`src/rtl/dds_pkg.sv`:
```
// Shared types and default widths for the multi-channel DDS.
package dds_pkg;

  typedef enum logic [1:0] {
    SAW      = 2'd0,
    SQUARE   = 2'd1,
    TRIANGLE = 2'd2,
    PULSE    = 2'd3
  } mode_e;

  localparam int unsigned DEF_N_CH  = 2;
  localparam int unsigned DEF_ACC_W = 32;
  localparam int unsigned DEF_OUT_W = 8;

endpackage

```
`src/rtl/dds_channel.sv`:
```
// One DDS channel: accumulator, config shadow, waveform and scale stages.
// Optional amplitude stage enabled by DDS_AMPLITUDE_SCALE_EN.
module dds_channel
  import dds_pkg::*;
#(
  parameter int unsigned ACC_W = DEF_ACC_W,
  parameter int unsigned OUT_W = DEF_OUT_W
) (
  input  logic             clk,
  input  logic             reset_n,
  input  logic             wr_i,
  input  mode_e            mode_i,
  input  logic [ACC_W-1:0] adder_i,
  input  logic [ACC_W-1:0] duty_i,
  input  logic [OUT_W-1:0] amp_i,
  input  logic             imm_i,
  output logic             pend_o,
  output logic [OUT_W-1:0] sample_o
);

  logic [ACC_W-1:0] acc_q, acc_d;
  logic [ACC_W-1:0] adder_q, adder_d;
  logic [ACC_W-1:0] duty_q, duty_d;
  mode_e            mode_q, mode_d;
  logic [OUT_W-1:0] amp_q, amp_d;

  logic [ACC_W-1:0] sh_adder_q;
  logic [ACC_W-1:0] sh_duty_q;
  mode_e            sh_mode_q;
  logic [OUT_W-1:0] sh_amp_q;
  logic             sh_imm_q;
  logic             pend_q, pend_d;

  logic [ACC_W-1:0] sum;
  logic             carry;
  logic             apply;
  logic [OUT_W-1:0] wave_d, wave_q;

  // A stalled channel (adder 0) never wraps, so it takes updates at once.
  always_comb begin
    {carry, sum} = {1'b0, acc_q} + {1'b0, adder_q};
    apply = pend_q & (sh_imm_q | carry | (adder_q == '0));
    acc_d   = sum;
    adder_d = adder_q;
    duty_d  = duty_q;
    mode_d  = mode_q;
    amp_d   = amp_q;
    pend_d  = pend_q;
    if (apply) begin
      adder_d = sh_adder_q;
      duty_d  = sh_duty_q;
      mode_d  = sh_mode_q;
      amp_d   = sh_amp_q;
      pend_d  = 1'b0;
      if (sh_imm_q) acc_d = '0;
    end
    if (wr_i) pend_d = 1'b1;
  end

  always_ff @(posedge clk or negedge reset_n) begin
    if (!reset_n) begin
      acc_q   <= '0;
      adder_q <= '0;
      duty_q  <= '0;
      mode_q  <= SAW;
      amp_q   <= '1;
      pend_q  <= 1'b0;
    end else begin
      acc_q   <= acc_d;
      adder_q <= adder_d;
      duty_q  <= duty_d;
      mode_q  <= mode_d;
      amp_q   <= amp_d;
      pend_q  <= pend_d;
    end
  end

  always_ff @(posedge clk or negedge reset_n) begin
    if (!reset_n) begin
      sh_adder_q <= '0;
      sh_duty_q  <= '0;
      sh_mode_q  <= SAW;
      sh_amp_q   <= '1;
      sh_imm_q   <= 1'b0;
    end else if (wr_i) begin
      sh_adder_q <= adder_i;
      sh_duty_q  <= duty_i;
      sh_mode_q  <= mode_i;
      sh_amp_q   <= amp_i;
      sh_imm_q   <= imm_i;
    end
  end

  always_comb begin
    wave_d = '0;
    unique case (mode_q)
      SAW:      wave_d = acc_q[ACC_W-1 -: OUT_W];
      SQUARE:   wave_d = {OUT_W{acc_q[ACC_W-1]}};
      TRIANGLE: wave_d = acc_q[ACC_W-2 -: OUT_W]
                         ^ {OUT_W{acc_q[ACC_W-1]}};
      PULSE:    wave_d = {OUT_W{acc_q < duty_q}};
      default:  wave_d = '0;
    endcase
  end

  always_ff @(posedge clk or negedge reset_n) begin
    if (!reset_n) wave_q <= '0;
    else          wave_q <= wave_d;
  end

`ifdef DDS_AMPLITUDE_SCALE_EN
  logic [2*OUT_W-1:0] prod;
  logic [OUT_W-1:0]   samp_q;

  assign prod = {{OUT_W{1'b0}}, wave_q} * {{OUT_W{1'b0}}, amp_q};

  always_ff @(posedge clk or negedge reset_n) begin
    if (!reset_n) samp_q <= '0;
    else          samp_q <= prod[2*OUT_W-1:OUT_W];
  end

  assign sample_o = samp_q;
`else
  logic unused_amp;
  assign unused_amp = ^amp_q;
  assign sample_o   = wave_q;
`endif

  assign pend_o = pend_q;

endmodule

```
`src/rtl/dds_multi_channel.sv`:
```
// Multi-channel DDS top: config handshake decode and channel array.
// Amplitude scaling stage selected by DDS_AMPLITUDE_SCALE_EN.
module dds_multi_channel
  import dds_pkg::*;
#(
  parameter  int unsigned N_CH  = DEF_N_CH,
  parameter  int unsigned ACC_W = DEF_ACC_W,
  parameter  int unsigned OUT_W = DEF_OUT_W,
  localparam int unsigned CH_W  = (N_CH > 1) ? $clog2(N_CH) : 1
) (
  input  logic                 clk,
  input  logic                 reset_n,
  input  logic                 cfg_valid,
  output logic                 cfg_ready,
  input  logic [CH_W-1:0]      cfg_ch,
  input  logic [1:0]           cfg_mode,
  input  logic [ACC_W-1:0]     cfg_adder,
  input  logic [ACC_W-1:0]     cfg_duty,
  input  logic [OUT_W-1:0]     cfg_amplitude,
  input  logic                 cfg_immediate,
  output logic [N_CH*OUT_W-1:0] sample_out
);

  localparam int unsigned N_SEL = 2 ** CH_W;

  logic [N_CH-1:0]  pend;
  logic [N_SEL-1:0] pend_ext;
  logic             accept;

  // Unpopulated channel slots never pend, so such writes are taken and dropped.
  for (genvar i = 0; i < N_SEL; i++) begin : g_sel
    if (i < N_CH) begin : g_on
      assign pend_ext[i] = pend[i];
    end else begin : g_off
      assign pend_ext[i] = 1'b0;
    end
  end

  assign cfg_ready = !pend_ext[cfg_ch];
  assign accept    = cfg_valid & cfg_ready;

  for (genvar k = 0; k < N_CH; k++) begin : g_ch
    dds_channel #(
      .ACC_W (ACC_W),
      .OUT_W (OUT_W)
    ) u_ch (
      .clk      (clk),
      .reset_n  (reset_n),
      .wr_i     (accept && (cfg_ch == CH_W'(k))),
      .mode_i   (mode_e'(cfg_mode)),
      .adder_i  (cfg_adder),
      .duty_i   (cfg_duty),
      .amp_i    (cfg_amplitude),
      .imm_i    (cfg_immediate),
      .pend_o   (pend[k]),
      .sample_o (sample_out[k*OUT_W +: OUT_W])
    );
  end

endmodule

```
`config.mk`:
```
export PLATFORM = asap7
export DESIGN_NAME = dds_multi_channel
export DESIGN_NICKNAME = d
export VERILOG_FILES = /design/src/rtl/dds_pkg.sv /design/src/rtl/dds_channel.sv /design/src/rtl/dds_multi_channel.sv
export SDC_FILE = /design/constraint.sdc
export NUM_CORES = 1
export LEC_CHECK = 0
export ABC_AREA = 1
export ABC_CLOCK_PERIOD_IN_PS = 1110
export BUFFER_PORTS_ARGS = -buffer_cell BUFx2_ASAP7_75t_R
export CAP_MARGIN = 20
export CORE_MARGIN = 2
export CORE_UTILIZATION = 55
export CORNER = TC
export CTS_CLUSTER_DIAMETER = 25
export DETAILED_ROUTE_END_ITERATION = 16
export PLACE_DENSITY = 0.74
export RECOVER_POWER = 25
export SYNTH_ARGS = -nofsm -noshare
export SYNTH_HDL_FRONTEND = slang
export SYNTH_SLANG_ARGS = --single-unit
```
`constraint.sdc`:
```
# times in ps, capacitances in fF
create_clock -name clk -period 1110 [get_ports clk]
set_input_delay 222 -clock clk [delete_from_list [all_inputs] [get_ports clk]]
set_output_delay 222 -clock clk [all_outputs]
set_load 3 [all_outputs]
```
`asap7_excerpts/config.mk`:
```
# Excerpt of asap7/config.mk
# The design's config.mk overrides what is set with ?=.
export DONT_USE_CELLS          = *x1p*_ASAP7* *xp*_ASAP7*
export DONT_USE_CELLS          += SDF* ICG*
export PLACE_DENSITY ?= 0.60
export MIN_ROUTING_LAYER       ?= M2
export MIN_CLK_ROUTING_LAYER   ?= M4
export MAX_ROUTING_LAYER       ?= M7
```
`asap7_excerpts/tech.lef`:
```
# Excerpt of asap7/lef/asap7_tech_1x_201209.lef
LAYER M2
  TYPE ROUTING ;
  DIRECTION HORIZONTAL ;
  WIDTH 0.018 ;
  PITCH 0.045 0.036 ;
END M2
LAYER M3
  TYPE ROUTING ;
  DIRECTION VERTICAL ;
  PITCH 0.036 ;
  WIDTH 0.018 ;
END M3
LAYER M4
  TYPE ROUTING ;
  DIRECTION HORIZONTAL ;
  PITCH 0.048 ;
  WIDTH 0.024 ;
END M4
LAYER M5
  TYPE ROUTING ;
  DIRECTION VERTICAL ;
  PITCH 0.048 ;
  WIDTH 0.024 ;
END M5
LAYER M6
  TYPE ROUTING ;
  DIRECTION HORIZONTAL ;
  PITCH 0.064 ;
  WIDTH 0.032 ;
END M6
LAYER M7
  TYPE ROUTING ;
  DIRECTION VERTICAL ;
  PITCH 0.064 ;
  WIDTH 0.032 ;
  TYPE ROUTING ;
  DIRECTION VERTICAL ;
END M7
# Excerpt of asap7/lef/asap7sc7p5t_28_R_1x_220121a.lef
SITE asap7sc7p5t
  CLASS CORE ;
  SIZE 0.054 BY 0.270 ;
END asap7sc7p5t
```
`asap7_excerpts/setRC.tcl`:
```
# Excerpt of asap7/setRC.tcl
# Resistance in kohm and capacitance in fF, per um of wire. Final timing uses extracted values instead.
set_layer_rc -layer M2 -resistance 4.62311E-02 -capacitance 1.84542E-01
set_layer_rc -layer M3 -resistance 3.63251E-02 -capacitance 1.53955E-01
set_layer_rc -layer M4 -resistance 2.03083E-02 -capacitance 1.89434E-01
set_layer_rc -layer M5 -resistance 1.93005E-02 -capacitance 1.71593E-01
set_layer_rc -layer M6 -resistance 1.18619E-02 -capacitance 1.76146E-01
set_layer_rc -layer M7 -resistance 1.25311E-02 -capacitance 1.47030E-01
set_wire_rc -signal -resistance 3.23151E-02 -capacitance 1.73323E-01
set_wire_rc -clock -resistance 5.13971E-02 -capacitance 1.44549E-01
```
`asap7_excerpts/cells.lib`:
```
/* Excerpt of the cell library that the flow read, with its values unchanged. Cells: for some kinds
   of gate, the type with the most instances after synthesis (run 1). It also covers part of the
   worst setup path after layout (run 1). Some of that path's arcs have their delay table, with only
   the index points near the path's slews and loads. Where several tables fit an arc's edges, the
   slowest sets its delay; tables that set no delay on this path are left out. All files have the
   units and conditions of the first. Everything else is left out. */
/* asap7/lib/NLDM/asap7sc7p5t_AO_RVT_TT_nldm_211120.lib.gz */
library (asap7sc7p5t_AO_RVT_TT_nldm_211120) {
  delay_model : table_lookup;
  capacitive_load_unit (1,ff);
  leakage_power_unit : "1pW";
  time_unit : "1ps";
  voltage_unit : "1V";
  nom_temperature : 25;
  nom_voltage : 0.7;
  operating_conditions (PVT_0P7V_25C) {
    process : 1;
    temperature : 25;
    voltage : 0.7;
  }
  lu_table_template (delay_template_7x7_x1) {
    variable_1 : input_net_transition;
    variable_2 : total_output_net_capacitance;
  }
  cell (AO21x1_ASAP7_75t_R) {
    area : 0.08748;
    leakage_power () {
      value : 121.333;
    }
    pin (Y) {
      direction : output;
      function : "(A1 * A2) + (B)";
      max_capacitance : 46.08;
    }
    pin (A1) {
      direction : input;
      capacitance : 0.556025;
    }
    pin (A2) {
      direction : input;
      capacitance : 0.57002;
    }
    pin (B) {
      direction : input;
      capacitance : 0.570737;
    }
  }
  cell (AOI21x1_ASAP7_75t_R) {
    area : 0.11664;
    pin (Y) {
      direction : output;
      function : "(!A1 * !B) + (!A2 * !B)";
      max_capacitance : 23.04;
      timing () {
        related_pin : "A1";
        timing_sense : negative_unate;
        timing_type : combinational;
        cell_rise (delay_template_7x7_x1) {
          index_1 ("10, 20");
          index_2 ("11.52, 23.04");
          values ( \
            "53.3398, 97.9314", \
            "56.0495, 100.545" \
          );
        }
      }
    }
    pin (A1) {
      direction : input;
      capacitance : 1.11252;
    }
    pin (A2) {
      direction : input;
      capacitance : 0.963289;
    }
    pin (B) {
      direction : input;
      capacitance : 1.13437;
    }
  }
}
/* asap7/lib/NLDM/asap7sc7p5t_INVBUF_RVT_TT_nldm_220122.lib.gz */
library (asap7sc7p5t_INVBUF_RVT_TT_nldm_211120) {
  lu_table_template (delay_template_7x7_x1) {
    variable_1 : input_net_transition;
    variable_2 : total_output_net_capacitance;
  }
  cell (BUFx3_ASAP7_75t_R) {
    area : 0.08748;
    pin (Y) {
      direction : output;
      function : "A";
      max_capacitance : 92.16;
      timing () {
        related_pin : "A";
        timing_sense : positive_unate;
        timing_type : combinational;
        cell_rise (delay_template_7x7_x1) {
          index_1 ("80, 160, 320");
          index_2 ("46.08, 92.16");
          values ( \
            "93.3083, 154.336", \
            "103.187, 164.469", \
            "115.86, 176.886" \
          );
        }
      }
    }
    pin (A) {
      direction : input;
      capacitance : 0.62959;
    }
  }
  cell (INVx1_ASAP7_75t_R) {
    area : 0.04374;
    leakage_power () {
      value : 51.1588;
    }
    pin (Y) {
      direction : output;
      function : "!A";
      max_capacitance : 46.08;
      timing () {
        related_pin : "A";
        timing_sense : negative_unate;
        timing_type : combinational;
        cell_fall (delay_template_7x7_x1) {
          index_1 ("80, 160");
          index_2 ("5.76, 11.52");
          values ( \
            "47.1425, 68.0362", \
            "63.7283, 92.1292" \
          );
        }
      }
    }
    pin (A) {
      direction : input;
      capacitance : 0.619928;
    }
  }
}
/* asap7/lib/NLDM/asap7sc7p5t_OA_RVT_TT_nldm_211120.lib.gz */
library (asap7sc7p5t_OA_RVT_TT_nldm_211120) {
  lu_table_template (delay_template_7x7_x1) {
    variable_1 : input_net_transition;
    variable_2 : total_output_net_capacitance;
  }
  cell (OAI21x1_ASAP7_75t_R) {
    area : 0.11664;
    pin (Y) {
      direction : output;
      function : "(!A1 * !A2) + (!B)";
      max_capacitance : 46.08;
      timing () {
        related_pin : "B";
        timing_sense : negative_unate;
        timing_type : combinational;
        when : "(!A1 * A2)";
        cell_fall (delay_template_7x7_x1) {
          index_1 ("10, 20");
          index_2 ("0.72, 1.44");
          values ( \
            "9.81541, 11.8825", \
            "12.418, 15.0063" \
          );
        }
      }
    }
    pin (A1) {
      direction : input;
      capacitance : 1.1124;
    }
    pin (A2) {
      direction : input;
      capacitance : 0.952497;
    }
    pin (B) {
      direction : input;
      capacitance : 1.25069;
    }
  }
}
/* asap7/lib/NLDM/asap7sc7p5t_SEQ_RVT_TT_nldm_220123.lib */
library (asap7sc7p5t_SEQ_RVT_TT_nldm_220123) {
  cell (DFFASRHQNx1_ASAP7_75t_R) {
    area : 0.37908;
    leakage_power () {
      value : 288.555;
    }
    pin (QN) {
      direction : output;
      function : "IQN";
      max_capacitance : 46.08;
    }
    pin (CLK) {
      direction : input;
      capacitance : 0.462899;
    }
    pin (D) {
      direction : input;
      capacitance : 0.561679;
    }
    pin (RESETN) {
      direction : input;
      capacitance : 0.73979;
    }
    pin (SETN) {
      direction : input;
      capacitance : 1.07945;
    }
    ff (IQN,IQNN) {
      clear : "!SETN";
      clocked_on : "CLK";
      next_state : "!D";
      preset : "!RESETN";
    }
  }
}
/* asap7/lib/NLDM/asap7sc7p5t_SIMPLE_RVT_TT_nldm_211120.lib.gz */
library (asap7sc7p5t_SIMPLE_RVT_TT_nldm_211120) {
  lu_table_template (delay_template_7x7_x1) {
    variable_1 : input_net_transition;
    variable_2 : total_output_net_capacitance;
  }
  cell (NAND2x1_ASAP7_75t_R) {
    area : 0.08748;
    leakage_power () {
      value : 91.2355;
    }
    pin (Y) {
      direction : output;
      function : "(!A) + (!B)";
      max_capacitance : 46.08;
      timing () {
        related_pin : "B";
        timing_sense : negative_unate;
        timing_type : combinational;
        cell_fall (delay_template_7x7_x1) {
          index_1 ("20, 40, 80, 160, 320");
          index_2 ("0.72, 1.44, 2.88, 5.76");
          values ( \
            "10.2158, 13.1088, 17.7457, 25.9856", \
            "12.9037, 16.8992, 23.1671, 32.7547", \
            "15.9811, 21.3879, 30.0204, 43.0511", \
            "19.2702, 26.6206, 38.4652, 56.308", \
            "21.6028, 31.7518, 47.6553, 72.2157" \
          );
        }
      }
    }
    pin (A) {
      direction : input;
      capacitance : 0.990183;
    }
    pin (B) {
      direction : input;
      capacitance : 0.990331;
    }
  }
  cell (NOR2x1_ASAP7_75t_R) {
    area : 0.08748;
    leakage_power () {
      value : 82.0628;
    }
    pin (Y) {
      direction : output;
      function : "(!A * !B)";
      max_capacitance : 46.08;
    }
    pin (A) {
      direction : input;
      capacitance : 1.00136;
    }
    pin (B) {
      direction : input;
      capacitance : 1.01718;
    }
  }
}
```
### Cells and area after synthesis (run 1), for the excerpt's cell types

Instances and area:

| cell type | count | area (um2) |
|---|---|---|
| NAND2x1 | 457 | 39.978 |
| INVx1 | 453 | 19.814 |
| DFFASRHQNx1 | 348 | 131.920 |
| NOR2x1 | 265 | 23.182 |
| AO21x1 | 220 | 19.246 |
| AOI21x1 | 146 | 17.029 |
| OAI21x1 | 139 | 16.213 |
| BUFx3 | 19 | 1.662 |
| types not in the excerpt (31) | 677 | 80.700 |
| all cells | 2,724 | 349.745 |

### Cell delays on the worst setup path of the routed design (run 1)

Extracted parasitics: loads include the wires, and delays are computed at the effective capacitance, not at the whole load.

| start of the path | value |
|---|---|
| path kind | reg2reg |
| clock arrival at the launching flip-flop | 91.5 ps |

Arcs:

| cell type | pins | edges | input wire delay (ps) | input transition (ps) | fanout | output load (fF) | cell delay (ps) |
|---|---|---|---|---|---|---|---|
| DFFASRHQNx1 | CLK -> QN | rise -> rise | 0.0 | 16.3 | 12 | 9.37 | 97.3 |
| INVx1 | A -> Y | rise -> fall | 1.3 | 97.6 | 11 | 9.27 | 63.9 |
| NAND2x1 | B -> Y | fall -> rise | 0.4 | 85.2 | 2 | 1.78 | 33.8 |
| NAND2x1 | B -> Y | rise -> fall | 0.1 | 37.5 | 2 | 2.33 | 20.0 |
| INVx1 | A -> Y | fall -> rise | 0.3 | 24.6 | 2 | 2.30 | 20.2 |
| NAND2x1 | B -> Y | rise -> fall | 0.2 | 26.1 | 2 | 2.40 | 17.6 |
| NOR2x1 | B -> Y | fall -> rise | 0.2 | 24.4 | 2 | 2.55 | 21.4 |
| NAND2x1 | B -> Y | rise -> fall | 0.3 | 29.4 | 2 | 1.91 | 16.6 |
| INVx1 | A -> Y | fall -> rise | 0.2 | 20.2 | 1 | 1.29 | 14.5 |
| OAI21x1 | B -> Y | rise -> fall | 0.1 | 16.7 | 1 | 1.26 | 13.3 |
| AOI21x1 | A1 -> Y | fall -> rise | 0.1 | 15.1 | 14 | 17.00 | 74.3 |
| BUFx3 | A -> Y | rise -> rise | 3.1 | 161.2 | 53 | 61.62 | 98.7 |
| NAND2x1 | B -> Y | rise -> fall | 52.0 | 258.5 | 1 | 2.12 | 36.4 |
| NAND2x2 | A -> Y | fall -> rise | 0.3 | 55.8 | 1 | 0.72 | 21.8 |

| at the end point | value |
|---|---|
| data arrival time | 700.1 ps |
| data required time | 1,176.7 ps |
| setup slack | 476.6 ps |

==> results of run 1 <==
layout make-up:
cell class / instances / area (µm²) / area share
clock buffers: 26 / 7.13 / 0.0189
clock inverters: 9 / 0.919 / 0.00244
inverters: 456 / 20.0 / 0.0530
multi-input cells: 1811 / 188 / 0.498
flip-flops and latches: 348 / 132 / 0.350
well taps: 231 / 6.74 / 0.0179
tie cells: 348 / 15.2 / 0.0404
repair buffers: 98 / 7.51 / 0.0199
stage by stage:
step                      std cells  power [mW]  utilization
final                          3327        2.89        0.603
after detailed placement       3292        2.60        0.591
after CTS                      3327        2.88        0.604
after floorplan                3071        2.44            -
after global routing           3327        2.99        0.603
after global placement         3292        2.58        0.591
final timing paths:
kind | from | to | slack, ps | cells after the start
min in group asynchronous | reset_n | g_ch[1].u_ch.sample_o[1] | 200 | 1
setup / recovery | g_ch[1].u_ch.acc_q[31] | g_ch[1].u_ch.duty_q[9] | 477 | 13
max in group asynchronous | reset_n | g_ch[0].u_ch.sh_adder_q[16] | 486 | 2
hold reg to reg | g_ch[0].u_ch.pend_o | g_ch[0].u_ch.pend_o | 68 | 1
hold / removal | g_ch[0].u_ch.pend_o | g_ch[0].u_ch.pend_o | 68 | 1
setup reg to reg | g_ch[1].u_ch.acc_q[31] | g_ch[1].u_ch.duty_q[9] | 477 | 13
sequential cells by signal, indices dropped and copies added, names as in the netlist, 4 cells and up:
name / cells
g_ch.u_ch.adder_q: 64
g_ch.u_ch.mode_q: 4
g_ch.u_ch.sh_adder_q: 64
g_ch.u_ch.sh_duty_q: 64
g_ch.u_ch.sh_mode_q: 4
g_ch.u_ch.duty_q: 64
g_ch.u_ch.sample_o: 16
g_ch.u_ch.acc_q: 64
logic make-up (layout without fill, tap and decap cells):
| kind of cell | count (synthesis) | count (layout) | share of synthesized area |
|---|---|---|---|
| and+or+nand+nor | 1087 | 1087 | 0.298 |
| AOI/OAI and AO/OA | 591 | 591 | 0.179 |
| buffers and inverters | 564 | 589 | 0.0858 |
| DFF | 348 | 348 | 0.377 |
| xor gates and xnor gates | 116 | 116 | 0.0532 |
| adders and majority gates | 17 | 17 | 0.00680 |
| other | 1 | 348 | 0.000125 |
cells in the mapped netlist, drive strengths merged, types with 6 or more instances:
cell | instances | area share
NAND2 | 570 | 0.16
INV | 456 | 0.057
DFFASRHQN | 348 | 0.38
NOR2 | 272 | 0.069
AO21 | 221 | 0.055
AOI21 | 146 | 0.049
OAI21 | 139 | 0.046
BUF | 108 | 0.029
AND3 | 104 | 0.026
XOR2 | 63 | 0.029
AND2 | 59 | 0.015
XNOR2 | 53 | 0.024
OA21 | 41 | 0.012
OR3 | 30 | 0.0075
AND4 | 15 | 0.0044
MAJ | 15 | 0.0056
OA211 | 15 | 0.0050
NAND3 | 14 | 0.0064
AOI22 | 9 | 0.0038
AO22 | 8 | 0.0030
NOR3 | 8 | 0.0037
OR2 | 8 | 0.0020
OR4 | 7 | 0.0020
OAI22 | 6 | 0.0025
metal layers:
layer | share of wire | track usage
M5 | 0.037 | 0.0245
M7 | 0.00027 | 0
M6 | 0 | 0
M3 | 0.52 | 0.217
M4 | 0.096 | 0.0142
M2 | 0.34 | 0.230
placed cells by master, fill, tap and decap left out, drive strengths merged, types with 30 or more instances in the layout:
master / count
XOR2: 63
OAI21: 139
AND2: 59
AO21: 221
AOI21: 146
TIEHI: 348
NOR2: 272
INV: 465
DFFASRHQN: 348
XNOR2: 53
AND3: 104
NAND2: 570
OA21: 41
OR3: 30
BUF: 124
worst max-delay path, cell delays in order, from the launching register on:
cell	delay, ps
DFFASRHQNx1	97
INVx1	64
NAND2x1	34
NAND2x1	20
INVx1	20
NAND2x1	18
NOR2x1	21
NAND2x1	17
INVx1	15
OAI21x1	13
AOI21x1	74
BUFx3	99
NAND2x1	36
NAND2x2	22
power groups by stage:
stage | clock network [mW] | logic [mW] | registers [mW]
after global routing | 0.291 | 1.85 | 0.849
after CTS | 0.280 | 1.77 | 0.836
after detailed placement | 0 | 1.76 | 0.843
final | 0.277 | 1.77 | 0.837
after floorplan | 0 | 1.68 | 0.766
after global placement | 0 | 1.74 | 0.840
==> out/results.txt, run 1 <==
GRT Resource Usage Total: 0.100
Cells after Synth: 2,724
Synth cell types: 39
total core area: 625 µm²
Post-route DRC: 0
TritonRoute pass-1 iters: 4
final setup vio count: 0
sequential area share after synthesis: 0.377
Die Wd: 29.2 µm
Pwr Density: 7650 nW/µm²
switch share: 0.482
Clock Latency Late Sink: 94 ps
Final Hold Viols: 0
fraction of layout cells with a size suffix above 1: 0.165
CTS hold repair buffers: 0
GP Congestion: 0.624
crit start category: register
CTS resizes: 0
WHS: 68.1 ps
failing checks: max-capacitance violations, max-slew violations
number of fill cells: 3,301
Critical Path AT: 700 ps
wire per inst: 2.19 µm
vias in the first global route: 21.3k
row cnt: 92
Clock Path Buffers: 3
fin. max-slew vios: 289
clock skew: 10.9 ps
fin worst setup slack: 477 ps
Port Buffer Count: 87
Remaining Overflow, GRT: 0
first-pass GRT wire length: 11,300 µm
Max Cap Viol: 1
CTS tree: built
worst slew pin tran: 595 ps
Netlist Area Pre-Place: 350 µm²
ys flop type: DFFASRHQNx1
Total Die Area: 854 µm²
via-per-instance ratio: 6.98
Mapped Avg Cell Area: 0.128 µm²
clock root cell: BUFx8
placed inst area: 369 µm²
kind of critical path: register to register
Clock transition at path regs: 17 ps
Sequential Power Share: 0.290
Worst VDD drop: 2760 µV
H-tree levels: 1
M4 WL: 698 µm
CTS sink cnt: 348
Gate power share: 0.614
Clock Power Share: 0.096
crit path max fanout: 53
CTS Buf Count: 21
Post-synth ARST share: 1.00
initial core utilization: 0.560
status: complete, but fails checks
WL M3: 3810 µm
# nets final: 3,165
crit path time final: 633 ps
Min-Delay Path Class: register to register
hpwl dp: 5680 µm
switching pwr: 1.39 mW
number of diodes: 0
yosys warns: 1
#FFs+latches synth: 348
Worst slew margin: -0.861
Die Span Y: 29.2 µm
Final period util: 0.571
pre-CTS setup slack: 489 ps
final instance area: 377 µm²
Antenna Nets Post-Route: 0
Setup TNS: 0 ps
postcts setup bufs: 0
wire length on M2: 2510 µm
Crit path required time: 1177 ps
Ports: 96
Critical Path Sink Type: register
Syn-to-layout area delta: 7.85%
internal power: 1.49 mW
largest net degree at the start of global routing: 107
Leakage: 237 nW
Max Freq: 1580 MHz
DR iter-0 viols: 599
RSZ-0062 raised after global routing: false
Post-Route WL: 7300 µm
total number of vias: 23.2k
(Power assumes the default switching activity.)
==> inputs of run 2 (changes only) <==
--- a/config.mk
+++ b/config.mk
@@ -5,8 +5,8 @@
 export SDC_FILE = /design/constraint.sdc
 export NUM_CORES = 1
 export LEC_CHECK = 0
-export ABC_AREA = 1
-export ABC_CLOCK_PERIOD_IN_PS = 1110
+export ABC_AREA = 0
+export ABC_CLOCK_PERIOD_IN_PS = 648
 export BUFFER_PORTS_ARGS = -buffer_cell BUFx2_ASAP7_75t_R
 export CAP_MARGIN = 20
 export CORE_MARGIN = 2
==> constraint.sdc (replaced) <==
# times in ps, capacitances in fF
create_clock -name clk -period 648 [get_ports clk]
set_input_delay 129.6 -clock clk [delete_from_list [all_inputs] [get_ports clk]]
set_output_delay 129.6 -clock clk [all_outputs]
set_load 3 [all_outputs]
==> run 2 against run 1 <==
The flow still finishes with violations (max-capacitance violations, max-slew violations). Worst setup slack got worse by 380 ps. Utilization decreased by 0.69 points. Via count decreased by 9.7%. Combinational power increased by 67%. Final area decreased by 10%. Flip-flop and latch count unchanged. Clock power increased by 64%. Fmax increased by 15%. Wire length decreased by 11%. Clock-buffer cell count unchanged. Sequential power increased by 89%. Critical path type unchanged. Highest routed layer unchanged.
==> out/results.txt, run 2 <==
kind of critical path: register to register
Total Die Area: 780 µm² (-8.6%)
status: complete, but fails checks
Critical Path AT: 613 ps (-87 ps)
total core area: 567 µm² (-9.3%)
Die Span Y: 27.9 µm (-4.4%)
Worst slew margin: -0.765 (+0.0955)
crit path time final: 549 ps (-84.4 ps)
TritonRoute pass-1 iters: 4 (unchanged)
initial core utilization: 0.556 (-0.00397)
hpwl dp: 4780 µm (-16%)
GP Congestion: 0.637 (+2.1%)
crit path max fanout: 66 (+25%)
# nets final: 2,511 (-21%)
Remaining Overflow, GRT: 0 (unchanged)
wire per inst: 2.47 µm (+12%)
H-tree levels: 1 (unchanged)
yosys warns: 1 (unchanged)
Crit path required time: 713 ps (-464 ps)
Clock Latency Late Sink: 93 ps (-2 ps)
synth cell count leaders: DFFASRHQNx1 (348), AO21x1 (213), NOR2x1 (190)
Die Wd: 27.9 µm (-4.4%)
sequential area share after synthesis: 0.419 (+0.0415)
Post-synth ARST share: 1.00 (unchanged)
Clock Path Buffers: 3 (unchanged)
final setup vio count: 0 (unchanged)
WHS: 52.1 ps (-16.0 ps)
Setup TNS: 0 ps (unchanged)
top post-synthesis cells by area: DFFASRHQNx1 (42%), AO21x1 (5.9%), AOI21x1 (5.7%)
postcts setup bufs: 0 (unchanged)
ys flop type: DFFASRHQNx1
Clock transition at path regs: 17 ps (about the same)
Critical Path Sink Type: register
number of diodes: 0 (unchanged)
cell accounting for the most synthesized area: DFFASRHQNx1
row cnt: 88 (-4.3%)
share of the synthesized area in the top cell type: 0.419 (+0.0415)
Cells after Synth: 2,098 (-23%)
Post-Route WL: 6460 µm (-11%)
Netlist Area Pre-Place: 315 µm² (-9.9%)
DR iter-0 viols: 743 (+24%)
RSZ-0062 raised after global routing: false
Min-Delay Path Class: register to register
clock root cell: BUFx8
total number of vias: 21.0k (-9.7%)
wire length on M2: 2400 µm (-4.4%)
GRT Resource Usage Total: 0.0954 (-0.00484)
Ports: 96 (unchanged)
most frequent cells in the layout: DFFASRHQNx1 (348), TIEHIx1 (348), AO21x1 (213)
Mapped Avg Cell Area: 0.150 µm² (+17%)
failing checks: max-capacitance violations, max-slew violations
M4 WL: 693 µm (-0.72%)
Synth cell types: 46 (+18%)
Final Hold Viols: 0 (unchanged)
fraction of layout cells with a size suffix above 1: 0.262 (+0.0970)
CTS hold repair buffers: 0 (unchanged)
via-per-instance ratio: 8.01 (+15%)
Worst VDD drop: 5080 µV (+84%)
vias in the first global route: 18.6k (-13%)
first-pass GRT wire length: 9990 µm (-12%)
CTS tree: built
largest net degree at the start of global routing: 124 (+16%)
worst slew pin tran: 565 ps (-30.6 ps)
Post-route DRC: 0 (unchanged)
Antenna Nets Post-Route: 0 (unchanged)
Pwr Density: 14,800 nW/µm² (+93%)
Port Buffer Count: 87 (unchanged)
Syn-to-layout area delta: 7.39%
number of fill cells: 2,877 (-13%)
Max Freq: 1820 MHz (+15%)
CTS Buf Count: 20 (-4.8%)
Final period util: 0.847 (+0.277)
clock skew: 10.1 ps (-0.787 ps)
WL M3: 3190 µm (-16%)
Max Cap Viol: 1 (unchanged)
Leakage: 207 nW (-13%)
CTS sink cnt: 348 (unchanged)
#FFs+latches synth: 348 (unchanged)
CTS resizes: 0 (unchanged)
fin. max-slew vios: 198 (-31%)
crit start category: register
count leader, synth: DFFASRHQNx1
## run 2: cell types whose count changed after synthesis, sizes merged, moves of 34 or more
| cell | change |
|---|---|
| OAI21 | -112 |
| OA211 | +71 |
| INV | -323 |
| BUF | +35 |
| AO22 | +34 |
| AND2 | +54 |
| NOR2 | -82 |
| NAND2 | -484 |
## run 2: cell type report
| cell class | count | area, µm² | share of cell area |
|---|---|---|---|
| clock inverter | 9 | 1.30 | 0.00384 |
| inverter | 133 | 5.82 | 0.0172 |
| tie | 348 | 15.2 | 0.0450 |
| timing repair buffer | 106 | 8.46 | 0.0250 |
| tap | 176 | 5.13 | 0.0152 |
| sequential | 348 | 132 | 0.390 |
| clock buffer | 26 | 6.77 | 0.0200 |
| multi-input combinational | 1473 | 164 | 0.484 |
## run 2: cell families after synthesis
family          count (synthesis)  share of synthesized area
compound gates                676                      0.252
simple gates                  609                      0.175
flops                         348                      0.419
buf+inv                       276                     0.0615
xor+xnor                      144                     0.0734
fa+ha+maj                      44                     0.0188
other cells                     1                   0.000139
## run 2: path summary, 6_finish.rpt
path                                              from                       end  slack (ps)  cells past startpoint
max in group asynchronous                      reset_n    g_ch[0].u_ch.acc_q[17]         190                      2
max reg2reg                    g_ch[0].u_ch.adder_q[0]    g_ch[0].u_ch.duty_q[8]          99                     10
min in group asynchronous                      reset_n  g_ch[1].u_ch.sample_o[1]         106                      1
min                        g_ch[1].u_ch.sh_adder_q[21]  g_ch[1].u_ch.adder_q[21]          52                      1
min reg2reg                g_ch[1].u_ch.sh_adder_q[21]  g_ch[1].u_ch.adder_q[21]          52                      1
max                            g_ch[0].u_ch.adder_q[0]    g_ch[0].u_ch.duty_q[8]          99                     10
## run 2: metrics by stage
| step | utilization | std cells | instance area [µm²] | total power [mW] | setup WS (ps) |
|---|---|---|---|---|---|
| after floorplan | - | 2445 | 330 | 4.32 | 244 |
| after global placement | 0.583 | 2584 | 330 | 4.49 | 145 |
| after detailed placement | 0.583 | 2584 | 330 | 4.53 | 142 |
| after CTS | 0.597 | 2619 | 339 | 4.98 | 138 |
| after global routing | 0.597 | 2619 | 338 | 5.18 | 86.3 |
| final | 0.597 | 2619 | 338 | 4.99 | 99.0 |
## run 2: report_power, final
group	internal [mW]	leakage [nW]	switching [mW]
sequential	1.12	61.8	0.456
combinational	1.58	133	1.38
clock	0.225	11.5	0.229
total	2.92	207	2.07
## run 2: per-layer routing
metal	global-route usage	up-vias	part of all wire
M1	-	7627	-
M2	0.236	11946	0.37
M3	0.192	1299	0.49
M4	0.0197	99	0.11
M5	0.0166	4	0.026
M6	0	2	0.00015
M7	0.00113	-	0.00093
## run 2: worst max-delay path, stage by stage (launching register included)
cell and delay [ps]:
DFFASRHQNx1 90, NOR2x1 25, FAx1 31, MAJx2 42
OA221x2 38, OA31x2 32, NOR3x1 21, OA31x2 74
OAI21x1 23, BUFx6f 38, AOI21x1 34
==> inputs of run 3 (changes only) <==
--- a/config.mk
+++ b/config.mk
@@ -5,8 +5,8 @@
 export SDC_FILE = /design/constraint.sdc
 export NUM_CORES = 1
 export LEC_CHECK = 0
-export ABC_AREA = 0
-export ABC_CLOCK_PERIOD_IN_PS = 648
+export ABC_AREA = 1
+export ABC_CLOCK_PERIOD_IN_PS = 477
 export BUFFER_PORTS_ARGS = -buffer_cell BUFx2_ASAP7_75t_R
 export CAP_MARGIN = 20
 export CORE_MARGIN = 2
@@ -14,7 +14,7 @@
 export CORNER = TC
 export CTS_CLUSTER_DIAMETER = 25
 export DETAILED_ROUTE_END_ITERATION = 16
-export PLACE_DENSITY = 0.74
+export PLACE_DENSITY = 0.77
 export RECOVER_POWER = 25
 export SYNTH_ARGS = -nofsm -noshare
 export SYNTH_HDL_FRONTEND = slang
==> constraint.sdc (replaced) <==
# times in ps, capacitances in fF
create_clock -name clk -period 477 [get_ports clk]
set_input_delay 95.4 -clock clk [delete_from_list [all_inputs] [get_ports clk]]
set_output_delay 95.4 -clock clk [all_outputs]
set_load 3 [all_outputs]
==> run 3 against run 2 <==
The flow finishes with violations (max-slew violations). Critical path depth is 3 higher. Fmax is 20% higher. Die area is 9.4% higher. Wire length is 18% higher. Final area is 14% higher. Clock-buffer cell count is 2 higher. Worst setup slack worse by 81 ps. Flip-flop and latch count stayed put. Clock skew is 0.33 ps higher. Largest power group unchanged.
==> out/results.txt, run 3 (same netlist as run 1, synthesis figures left out) <==
Port Buffer Count: 87 (unchanged)
crit-path cells: NOR2x1 > FAx1 > INVx1 > NAND2x1 > AOI21x1 > NAND2x1 > NAND2x1 > NAND2x2 > AOI21x1 > OAI21x1 > BUFx24 > NAND2x1 > NAND2x1
first-pass GRT wire length: 11,800 µm (+18%)
CTS tree: built
Crit path max-delay family: simple AND/OR/NAND/NOR gates
Max Cap Viol: 0 (-1)
crit start category: register
CTS sink cnt: 348 (unchanged)
fraction of layout cells with a size suffix above 1: 0.182 (-0.0801)
post-route core utilization: 0.614 (+0.0177)
fin cells: 3,391 (+29%)
H-tree levels: 1 (unchanged)
Total Die Area: 854 µm² (+9.4%)
CP dominant cell by count: NAND2x1
vias in the first global route: 22.0k (+18%)
worst slew pin tran: 342 ps (-223 ps)
wire per inst: 2.24 µm (-9.0%)
clock skew: 10.4 ps (+0.329 ps)
Die Span Y: 29.2 µm (+4.6%)
Clock Latency Late Sink: 94 ps (about the same)
via-per-instance ratio: 7.13 (-11%)
most frequent cells in the layout: NAND2x1 (457), INVx1 (452), DFFASRHQNx1 (348), TIEHIx1 (348), NOR2x1 (265)
Ports: 96 (unchanged)
postcts setup bufs: 0 (unchanged)
number of diodes: 0 (unchanged)
Leakage: 246 nW (+19%)
total core area: 625 µm² (+10%)
max incr delay on CP: 74 ps (-15 ps)
final instance area: 384 µm² (+14%)
Final period util: 0.963 (+0.115)
Clock Path Buffers: 3 (unchanged)
# nets final: 3,228 (+29%)
placed inst area: 376 µm² (+14%)
Final Hold Viols: 0 (unchanged)
crit path time final: 459 ps (-89.8 ps)
RSZ-0062 raised after global routing: false
status: complete, but fails checks
GP Congestion: 0.621 (-2.5%)
Post-Route WL: 7610 µm (+18%)
hpwl dp: 6080 µm (+27%)
total number of vias: 24.2k (+15%)
dpl cells: 3,353 (+30%)
Critical Path Sink Type: register
GRT Resource Usage Total: 0.105 (+0.00976)
failing checks: max-slew violations
fin. max-slew vios: 51 (-74%)
row cnt: 92 (+4.5%)
Remaining Overflow, GRT: 0 (unchanged)
Worst slew margin: -0.0698 (+0.696)
largest net degree at the start of global routing: 98 (-21%)
final setup vio count: 0 (unchanged)
Antenna Nets Post-Route: 0 (unchanged)
crit path max fanout: 37 (-44%)
CP bufs+invs: 2 (+1)
DR iter-0 viols: 533 (-28%)
Max Freq: 2180 MHz (+20%)
Clock transition at path regs: 20 ps (+3 ps)
kind of critical path: register to register
Crit-path slowest cell: DFFASRHQNx1
most common cell after layout, fill and taps aside: NAND2x1
Crit path required time: 548 ps (-165 ps)
clock root cell: BUFx8
Critical Path AT: 530 ps (-84 ps)
initial core utilization: 0.560 (+0.00397)
Syn-to-layout area delta: 9.80%
Setup TNS: 0 ps (unchanged)
WHS: 23.3 ps (-28.8 ps)
TritonRoute pass-1 iters: 4 (unchanged)
Min-Delay Path Class: input port to register
Post-route DRC: 0 (unchanged)
CTS Buf Count: 21 (+5.0%)
Pwr Density: 17,800 nW/µm² (+21%)
Die Wd: 29.2 µm (+4.6%)
Worst VDD drop: 6790 µV (+34%)
[run 3: changes by cell type in the layout (fill, tap and decap cells not counted), sizes merged, moves of 21 or more]
cell    before  now
XOR2        95   63
AOI211      23    2
AND2       113   59
OA211       86   15
NAND2       86  570
OA22        25    0
OR2         33    8
AO22        42    8
MAJ         42   15
AND4        48   15
BUF        132  189
OAI21       27  139
NOR2       190  272
INV        140  462
[run 3: metal layers]
| layer | vias up | track usage | routed length, µm |
|---|---|---|---|
| M1 | 8966 | - | - |
| M5 | 4 | 0.0230 | 270 |
| M6 | 2 | 0 | 1 |
| M2 | 13461 | 0.248 | 2630 |
| M7 | - | 0 | 0 |
| M4 | 181 | 0.0165 | 828 |
| M3 | 1566 | 0.223 | 3880 |
[run 3: area by class of cell]
class	instances	area, µm²
fill	3243	241
clock inverter	8	1.28
sequential	348	132
tie	348	15.2
timing repair buffer	161	13.8
tap	231	6.74
clock buffer	28	7.25
inverter	456	20.0
multi-input combinational	1811	188
[run 3: final timing paths]
| kind | slack [ps] | to | from | cells past startpoint |
|---|---|---|---|---|
| worst max register to register | 18 | g_ch[1].u_ch.adder_q[3] | g_ch[1].u_ch.adder_q[0] | 13 |
| min in group asynchronous | 44 | g_ch[1].u_ch.sample_o[2] | reset_n | 2 |
| worst min register to register | 67 | g_ch[0].u_ch.adder_q[27] | g_ch[0].u_ch.sh_adder_q[27] | 3 |
| worst max-delay path | 18 | g_ch[1].u_ch.adder_q[3] | g_ch[1].u_ch.adder_q[0] | 13 |
| worst min-delay path | 23 | g_ch[1].u_ch.sh_adder_q[14] | cfg_adder[14] | 2 |
| max in group asynchronous | 105 | g_ch[1].u_ch.adder_q[5] | reset_n | 4 |
[run 3: stage by stage]
step	total power, mW	worst slack (ps)
4_1_cts	6.83	36.7
6_report	6.85	17.9
2_1_floorplan	5.68	68.5
5_1_grt	7.09	15.6
3_5_place_dp	6.18	40.9
3_3_place_gp	6.12	45.8
[run 3: power by group]
group	total, mW	leakage [nW]	internal (mW)	switching [mW]
clock network	0.647	12.3	0.327	0.320
registers	1.90	58.8	1.47	0.433
logic	4.30	175	1.76	2.54
[run 3: what timing repair did]
| action | 4_1_cts | 5_1_grt |
|---|---|---|
| setup endpoints to repair | 0 | 0 |
| gates resized for setup | 0 | 0 |
| hold buffers | 0 | 1 |
| endpoints found under the hold margin | 0 | 6 |
